[src/rtl/bp_pkg.sv]
// Shared definitions for the fetch branch predictor: 2-bit direction
// counter encodings and the saturating counter update function.
package bp_pkg;

  typedef enum logic [1:0] {
    CTR_SNT = 2'b00,
    CTR_WNT = 2'b01,
    CTR_WT  = 2'b10,
    CTR_ST  = 2'b11
  } bp_ctr_e;

  // Move one step toward taken or not-taken, holding at either end.
  function automatic logic [1:0] sat_update(input logic [1:0] ctr, input logic taken);
    logic [1:0] nxt;
    nxt = ctr;
    if (taken) begin
      if (ctr != CTR_ST) nxt = ctr + 2'd1;
    end else begin
      if (ctr != CTR_SNT) nxt = ctr - 2'd1;
    end
    return nxt;
  endfunction

endpackage

[src/rtl/bp_sat_counter.sv]
// Next-state logic for one 2-bit saturating direction counter.
module bp_sat_counter
  import bp_pkg::*;
(
  input  logic [1:0] ctr_i,
  input  logic       taken_i,
  output logic [1:0] ctr_o
);

  // Pure combinational step of the counter.
  always_comb begin
    ctr_o = sat_update(ctr_i, taken_i);
  end

endmodule

[src/rtl/fetch_branch_predictor.sv]
// Direct-mapped BTB with 2-bit direction counters for the fetch stage.
// Lookup is combinational on PCF; training happens on the execute-stage
// resolution. Optional build macro BP_STATS_EN adds branch and mispredict
// counters (BrCount, MispCount).
module fetch_branch_predictor
  import bp_pkg::*;
#(
  parameter int ENTRIES = 16,
  parameter int IDX_W   = 4
) (
  input  logic        clk,
  input  logic        rst,
  input  logic [31:0] PCF,
  output logic        PredTakenF,
  output logic [31:0] PredTargetF,
  input  logic        UpdValidE,
  input  logic [31:0] UpdPCE,
  input  logic        UpdTakenE,
  input  logic [31:0] UpdTargetE,
  input  logic [31:0] UpdPCPlus4E,
  input  logic        UpdPredTakenE,
  input  logic [31:0] UpdPredTargetE,
  output logic        RedirectE,
  output logic [31:0] RedirectPCE
`ifdef BP_STATS_EN
  ,
  output logic [31:0] BrCount,
  output logic [31:0] MispCount
`endif
);

  localparam int TAG_W = 32 - IDX_W - 2;

  logic             valid_q  [ENTRIES];
  logic [1:0]       ctr_q    [ENTRIES];
  logic [TAG_W-1:0] tag_q    [ENTRIES];
  logic [31:0]      target_q [ENTRIES];

  logic [IDX_W-1:0] idx_f, idx_e;
  logic [TAG_W-1:0] tag_f, tag_e;
  logic             hit_f, hit_e;
  logic [1:0]       ctr_step;
  logic [1:0]       ctr_d;
  logic             ctr_we_d, alloc_d, tgt_we_d;

  // Low PC bits are always zero for aligned fetch and play no part here.
  logic unused_pc_bits;
  assign unused_pc_bits = ^{PCF[1:0], UpdPCE[1:0]};

  assign idx_f = PCF[IDX_W+1:2];
  assign tag_f = PCF[31:IDX_W+2];
  assign idx_e = UpdPCE[IDX_W+1:2];
  assign tag_e = UpdPCE[31:IDX_W+2];

  // Fetch-side lookup: predict taken only on a tag hit with a taken-leaning counter.
  always_comb begin
    hit_f       = valid_q[idx_f] && (tag_q[idx_f] == tag_f);
    PredTakenF  = hit_f && ctr_q[idx_f][1];
    PredTargetF = PredTakenF ? target_q[idx_f] : 32'd0;
  end

  // Execute-side mispredict detection and corrected fetch PC.
  always_comb begin
    RedirectE   = UpdValidE && ((UpdTakenE != UpdPredTakenE) ||
                                (UpdTakenE && (UpdTargetE != UpdPredTargetE)));
    RedirectPCE = UpdTakenE ? UpdTargetE : UpdPCPlus4E;
  end

  bp_sat_counter u_sat_counter (
    .ctr_i   (ctr_q[idx_e]),
    .taken_i (UpdTakenE),
    .ctr_o   (ctr_step)
  );

  // Decide what the resolving branch does to its entry: train on hit,
  // allocate on a taken miss, otherwise leave the table alone.
  always_comb begin
    hit_e    = valid_q[idx_e] && (tag_q[idx_e] == tag_e);
    ctr_we_d = 1'b0;
    alloc_d  = 1'b0;
    tgt_we_d = 1'b0;
    ctr_d    = ctr_step;
    if (UpdValidE) begin
      if (hit_e) begin
        ctr_we_d = 1'b1;
        tgt_we_d = UpdTakenE;
      end else if (UpdTakenE) begin
        ctr_we_d = 1'b1;
        alloc_d  = 1'b1;
        tgt_we_d = 1'b1;
        ctr_d    = CTR_WT;
      end
    end
  end

  // Table storage; reset only clears valid bits and parks counters at weakly
  // not-taken, tags and targets are left as they were.
  always_ff @(posedge clk or posedge rst) begin
    if (rst) begin
      for (int i = 0; i < ENTRIES; i++) begin
        valid_q[i] <= 1'b0;
        ctr_q[i]   <= CTR_WNT;
      end
    end else begin
      if (ctr_we_d) ctr_q[idx_e] <= ctr_d;
      if (tgt_we_d) target_q[idx_e] <= UpdTargetE;
      if (alloc_d) begin
        valid_q[idx_e] <= 1'b1;
        tag_q[idx_e]   <= tag_e;
      end
    end
  end

`ifdef BP_STATS_EN
  logic [31:0] br_cnt_q, br_cnt_d, misp_cnt_q, misp_cnt_d;

  // Saturating event counters for branches seen and mispredicts.
  always_comb begin
    br_cnt_d   = br_cnt_q;
    misp_cnt_d = misp_cnt_q;
    if (UpdValidE && (br_cnt_q != 32'hFFFF_FFFF)) br_cnt_d = br_cnt_q + 32'd1;
    if (RedirectE && (misp_cnt_q != 32'hFFFF_FFFF)) misp_cnt_d = misp_cnt_q + 32'd1;
  end

  // Statistics registers.
  always_ff @(posedge clk or posedge rst) begin
    if (rst) begin
      br_cnt_q   <= 32'd0;
      misp_cnt_q <= 32'd0;
    end else begin
      br_cnt_q   <= br_cnt_d;
      misp_cnt_q <= misp_cnt_d;
    end
  end

  assign BrCount   = br_cnt_q;
  assign MispCount = misp_cnt_q;
`endif

endmodule
[config.mk]
export PLATFORM = asap7
export DESIGN_NAME = fetch_branch_predictor
export DESIGN_NICKNAME = d
export VERILOG_FILES = /design/src/rtl/bp_pkg.sv /design/src/rtl/bp_sat_counter.sv /design/src/rtl/fetch_branch_predictor.sv
export SDC_FILE = /design/constraint.sdc
export NUM_CORES = 1
export LEC_CHECK = 0
export BUFFER_PORTS_ARGS = -buffer_cell BUFx2_ASAP7_75t_R
export CAP_MARGIN = 25
export CORE_MARGIN = 0.75
export CORE_UTILIZATION = 54
export CORNER = TC
export DETAILED_ROUTE_END_ITERATION = 12
export PLACE_DENSITY = 0.73
export RECOVER_POWER = 50
export SLEW_MARGIN = 10
export SYNTH_ARGS = -nofsm -noshare
export SYNTH_HDL_FRONTEND = slang
export SYNTH_SLANG_ARGS = --single-unit
[constraint.sdc]
# times in ps, capacitances in fF
create_clock -name clk -period 570 [get_ports clk]
set_input_delay 28.5 -clock clk [delete_from_list [all_inputs] [get_ports clk]]
set_output_delay 28.5 -clock clk [all_outputs]
set_load 10 [all_outputs]
==> flow_summary.json, run 1 <==
{
  "path_class": "flop to output port",
  "wl_per_cell_um": 3.128,
  "die_y_um": 39.59,
  "route.detailed.drc": 0,
  "vias": 61890,
  "synth.avg_cell_area_um2": 0.1190,
  "yosys-top-cells-count": "AO21x1 (976), DFFHQNx1 (928), NAND2x1 (671)",
  "drtIter0Drc": 1700,
  "fin_ws_ps": -85.17,
  "dieArea_um2": 1567,
  "whs_endpoint": "target_q[2][14]",
  "yosys_warnings": 1,
  "grt_usage_pct": 16.54,
  "setup_viol": 33,
  "hp-class": "input pin to flop",
  "cp.arrival_ps": 627,
  "fin_crit_sh_pct": 114.9,
  "grt_pass1_wl_um": 32100,
  "slew_viol_final": 0,
  "io_buffers": 226,
  "rrSetupSlack_ps": 36,
  "critPathRequiredTime_ps": 542,
  "fmax_ghz": 1.526,
  "rsz0062_at_grt": "true",
  "grt_max_degree": 128,
  "ys.flop_type": "DFFHQNx1",
  "final_nets": 6965,
  "die_x_um": 39.59,
  "syn_area_um2": 783.4,
  "post-place-cells": 6904,
  "seq_area_frac_synth_pct": 36.87,
  "cp_max_fo": 8,
  "cts_buffers": 53,
  "fin_crit_ps": 655.2,
  "overflow": 0,
  "routabilityCongestion": 0.6264,
  "row_count": 140,
  "worstReg2RegStart": "tag_q[11][18]",
  "dr.pass1.iters": 5,
  "drt_wl_total_um": 22510,
  "fin_skew_ps": 17.44,
  "layout-drive-gt1-share_pct": 25.92,
  "wl_m4_um": 3348,
  "diodes": 0,
  "synth_top_area_cell": "DFFHQNx1",
  "ant_nets": 0,
  "ios": 231,
  "fin_cells": 7195,
  "synth_top_area_share_pct": 34.54,
  "setup_tns_ps": -2615,
  "regArea_um2": 288.8,
  "synth_most_common_cell": "AO21x1",
  "start_util_pct": 54.44,
  "slew_headroom_pct": 1.427,
  "cts.clk_slew.worst_paths_ps": 23,
  "place_hpwl_um": 14680,
  "cts_max_level": 2,
  "syn_inst": 6581,
  "clockBufferDepth": 3,
  "r2r_cells": 12,
  "cts_sinks": 976,
  "endpoint_kind": "output port",
  "tritoncts": "done",
  "grt_pass1_vias": 52420,
  "p_per_area_nw_per_um2": 6855,
  "start_kind": "flop",
  "coreArea_um2": 1439,
  "area_growth_pct": 7.759,
  "wl_m2_um": 7218,
  "insertion_delay_ps": 117,
  "vdd_drop_max_v": 0.005827,
  "finalHoldViolCount": 0,
  "yosysUniqueCellTypes": 45,
  "violations": "setup timing",
  "synth_area_leaders": "DFFHQNx1 (35%), AO21x1 (11%), OA211x2 (9.7%)",
  "root_buffer": "BUFx8",
  "min_from": "UpdTargetE[14]",
  "fillCellCount": 7593,
  "async_flop_share_pct": 4.918,
  "ys_ff_latch": 976,
  "via_per_inst": 8.602,
  "multiInputGateArea_um2": 419.5,
  "worstReg2RegEnd": "tag_q[5][12]",
  "run_status": "complete, but fails checks",
  "max_slew.worst_pin.slew_ps": 315.4,
  "maxCapViolations": 0,
  "p_leak_nw": 747.9,
  "min_path_cells": 4,
  "wl_m3_um": 11240
}
how the worst max path moves through the flow:
stage               startpoint               to  slack (ps)  cells past startpoint
floorplan               PCF[2]  PredTargetF[22]          49                     14
CTS                  ctr_q[11]   PredTargetF[3]         -90                     12
finish                ctr_q[3]   PredTargetF[3]         -85                     12
global placement        PCF[2]  PredTargetF[13]         -11                     15
global route         ctr_q[11]   PredTargetF[3]         -94                     12
detailed placement      PCF[2]   PredTargetF[5]         -16                     15
cells in the final DEF, fill, tap and decap left out, drive strengths merged, types with 4 or more instances in the layout:
cell / synthesis / final
AO21: 976 / 976
DFFHQN: 928 / 928
BUF: 648 / 850
NAND2: 684 / 684
OA211: 650 / 650
NOR2: 638 / 638
INV: 610 / 621
AND3: 556 / 556
OR3: 281 / 281
AOI21: 152 / 152
OA21: 83 / 83
AND2: 70 / 70
DFFASRHQN: 48 / 48
TIEHI: 1 / 48
XNOR2: 39 / 39
OR4: 31 / 31
OAI21: 30 / 30
NAND3: 23 / 23
XOR2: 20 / 20
AOI221: 16 / 16
OR2: 13 / 13
AND4: 10 / 10
OAI22: 10 / 10
NOR3: 10 / 10
AOI211: 9 / 9
OR5: 9 / 9
AO221: 7 / 7
AO32: 6 / 6
AO22: 5 / 5
OA33: 4 / 4
cell type report:
class	instances	share of cell area, %
clock inverters	14	0.2798
inverters	610	3.181
clock buffers	85	2.632
flip-flops and latches	976	34.21
well taps	351	1.212
repair buffers	765	8.543
tie cells	48	0.2487
multi-input cells	4346	49.69
metal layers:
layer	share of wire (%)	vias to the layer above	global-route usage, %
M1	-	22620	-
M2	32	33560	37.54
M3	50	5125	35.42
M4	15	565	4.178
M5	3.0	22	3.030
M6	0.13	0	0
M7	0	-	0
power by group:
part	switching, mW	internal, mW
registers	0.266	2.57
logic	0.620	0.733
clock network	0.760	0.838
total	1.65	4.14
flip-flops by register name (all words and copies together) (netlist names):
| name | cells |
|---|---|
| target_q | 512 |
| ctr_q | 32 |
| valid_q | 16 |
| tag_q | 416 |
critical path, stage by stage, from the launching register on:
cell         delay, ps
DFFASRHQNx1         68
OR3x1               32
OA211x2             35
OR3x1               32
AO21x1              24
AO32x1              39
OR5x1               48
OR5x1               47
OR4x1               51
NOR3x2              36
BUFx6f              33
OA21x2              30
BUFx6f              25
kinds of logic (layout without fill, tap and decap cells):
| family | count (synthesis) | count (layout) | synth area share, % |
|---|---|---|---|
| simple gates | 2328 | 2328 | 26.52 |
| compound gates | 1957 | 1957 | 25.76 |
| buf+inv | 1258 | 1474 | 9.598 |
| flops | 976 | 976 | 36.87 |
| xor+xnor | 59 | 59 | 1.208 |
| fa+ha+maj | 2 | 2 | 0.03350 |
| other cells | 1 | 48 | 0.005584 |
repair_timing:
action	CTS	global route
gates resized for setup	110	3
endpoints found under the hold margin	974	0
pin swaps	3	2
hold buffers	187	0
setup buffers	1	1
cloned	2	0
setup endpoints to repair	33	33
through the flow:
step	utilization [%]	hold slack, ps	setup slack (ps)	instance area, µm²	power [mW]
global placement	55.89	57.68	-11.22	804.3	4.193
global route	58.66	2.618	-94.33	844.2	5.908
floorplan	-	47.02	48.67	785.4	4.023
finish	58.66	8.476	-85.17	844.2	5.787
CTS	58.76	0.1494	-90.03	845.5	5.770
detailed placement	55.89	58.49	-15.97	804.3	4.207
(Power assumes the default switching activity.)
==> inputs of run 2 (changes only) <==
Settings changed: REMOVE_ABC_BUFFERS set to 1.
==> run 2 against run 1 <==
The flow finishes with violations (capacitance limit, slew limit, setup timing); total power grew 0.43%; combinational power about the same; final cell count is the same; clock skew is 0.34 ps higher; first-iteration DRC count up 3.1%; worst hold slack got worse by 2.3 ps; sequential power about the same; critical endpoint is now PredTargetF[4]; highest routed layer is now M7.
==> flow_summary.json, run 2 (synthesis results as in run 1) <==
{
  "fin_util_pct": 58.78,
  "diodes": 0,
  "setup_tns_ps": -2254,
  "ant_nets": 0,
  "via_per_inst": 8.615,
  "cp.arrival_ps": 612,
  "final_cell_mix": "AO21x1 (976), DFFHQNx1 (928), NAND2x1 (671)",
  "grt_usage_pct": 16.15,
  "die_x_um": 39.59,
  "cp_max_fo": 6,
  "vdd_drop_max_v": 0.005046,
  "root_buffer": "BUFx8",
  "worst_path_largest_cell_delay_ps": 64,
  "min_from": "UpdPCE[21]",
  "dieArea_um2": 1567,
  "ios": 231,
  "max_slew.worst_pin.slew_ps": 480.3,
  "start_util_pct": 54.44,
  "fin_ws_ps": -70.99,
  "final_nets": 6969,
  "drt_wl_total_um": 21910,
  "wl_m2_um": 7202,
  "io_buffers": 226,
  "setup_viol": 44,
  "p_leak_nw": 748.1,
  "fin_skew_ps": 17.79,
  "regArea_um2": 288.8,
  "min_path_cells": 5,
  "slew_headroom_pct": -50.10,
  "fin_crit_sh_pct": 112.5,
  "wl_m4_um": 3278,
  "fin_crit_ps": 641.0,
  "cts_buffers": 53,
  "path_class": "flop to output port",
  "path_buf_inv": 3,
  "cts.clk_slew.worst_paths_ps": 20,
  "coreArea_um2": 1439,
  "grt_pass1_wl_um": 31490,
  "routabilityCongestion": 0.6094,
  "dr.pass1.iters": 6,
  "rsz0062_at_grt": "true",
  "insertion_delay_ps": 117,
  "area_growth_pct": 7.983,
  "tritoncts": "done",
  "hp-class": "input pin to flop",
  "fmax_ghz": 1.560,
  "start_kind": "flop",
  "rrSetupSlack_ps": 41,
  "wl_m3_um": 10820,
  "multiInputGateArea_um2": 419.5,
  "maxCapViolations": 1,
  "critPathRequiredTime_ps": 542,
  "critPathSlowestCell": "DFFASRHQNx1",
  "worstPathCellList": "OR3x1, OA211x2, OR3x1, AO21x1, AO32x1, OR5x1, OR5x1, OR4x1, NOR3x2, BUFx6f, BUFx12f, OA21x2, BUFx6f",
  "run_status": "complete, but fails checks",
  "place_hpwl_um": 13640,
  "layout_commonest_cell": "AO21x1",
  "slew_viol_final": 377,
  "clockBufferDepth": 3,
  "regMostFlops": "target_q",
  "vias": 61980,
  "critical_path.top_delay_family": "simple AND/OR/NAND/NOR gates",
  "largest_reg_flops": 512,
  "wl_per_cell_um": 3.045,
  "cts_max_level": 2,
  "die_y_um": 39.59,
  "layout-drive-gt1-share_pct": 25.92,
  "grt_max_degree": 115,
  "cts_sinks": 976,
  "fillCellCount": 7503,
  "violations": "capacitance limit, slew limit, setup timing",
  "p_per_area_nw_per_um2": 6870,
  "drtIter0Drc": 1752,
  "finalHoldViolCount": 0,
  "reg_top3": "target_q: 512 flops, tag_q: 416 flops, ctr_q: 32 flops",
  "grt_pass1_vias": 52950,
  "worstReg2RegStart": "tag_q[2][11]",
  "power_mw": 5.811,
  "row_count": 140,
  "endpoint_kind": "output port",
  "route.detailed.drc": 0,
  "worstReg2RegEnd": "tag_q[2][4]",
  "overflow": 0,
  "r2r_cells": 13,
  "whs_endpoint": "tag_q[12][15]"
}
## run 2: cell types whose count changed in the layout (fill, tap and decap cells not counted), sizes merged
cell / previous run / this run
BUF: 850 / 851
CKINVDC: 3 / 6
INV: 621 / 617
## run 2: how the worst max path moves through the flow
stage / start / end / cells after the start
floorplan: UpdPCE[5] / tag_q[11][20] / 10
global placement: PCF[2] / PredTargetF[13] / 15
detailed placement: PCF[2] / PredTargetF[13] / 16
CTS: ctr_q[27] / PredTargetF[4] / 13
global route: ctr_q[27] / PredTargetF[4] / 13
finish: ctr_q[27] / PredTargetF[4] / 13
## run 2: final cells by class
class | instances | share of cell area [%]
tap | 351 | 1.210
clock buffer | 82 | 2.668
inverter | 610 | 3.175
multi-input combinational | 4346 | 49.59
tie | 48 | 0.2482
timing repair buffer | 769 | 8.630
sequential | 976 | 34.14
clock inverter | 13 | 0.3395
## run 2: through the flow
stage	hold slack [ps]	instance area, µm²	instances	setup slack (ps)
6_report	6.134	845.9	7195	-70.99
5_1_grt	1.825	845.9	7195	-93.50
3_3_place_gp	58.02	804.9	6903	-1.075
4_1_cts	0.08538	848.1	7193	-78.15
3_5_place_dp	59.35	804.9	6903	-1.757
2_1_floorplan	36.71	736.9	5980	-793.7
## run 2: worst reg2reg max path, stage delays in order (launching register included)
cell and delay, ps:
DFFHQNx1 66, NOR2x1 18, AO21x1 28, AO21x1 25, OA211x2 37, OR4x1 41, OR4x1 43, OR4x1 42
OR4x2 57, BUFx6f 32, BUFx24 33, AND3x1 50, BUFx2 19, AO21x1 21
## run 2: layer usage
metal | track usage, % | vias to the layer above | share of wire (%)
M5 | 2.863 | 30 | 2.6
M6 | 0 | 4 | 0.11
M1 | - | 22620 | -
M4 | 3.614 | 486 | 15
M2 | 37.84 | 33640 | 33
M7 | 0.06701 | - | 0.064
M3 | 34.04 | 5200 | 49
## run 2: repair_timing
item	CTS	global route
pin swaps	5	1
setup buffers	2	1
hold buffers	190	0
gates cloned	3	1
endpoints found under the hold margin	945	0
setup endpoints to repair	33	33
gates resized for setup	115	5
## run 2: where the power goes
part | internal (mW) | switching [mW]
Combinational | 0.739 | 0.616
Sequential | 2.57 | 0.265
Clock | 0.857 | 0.765
Total | 4.16 | 1.65
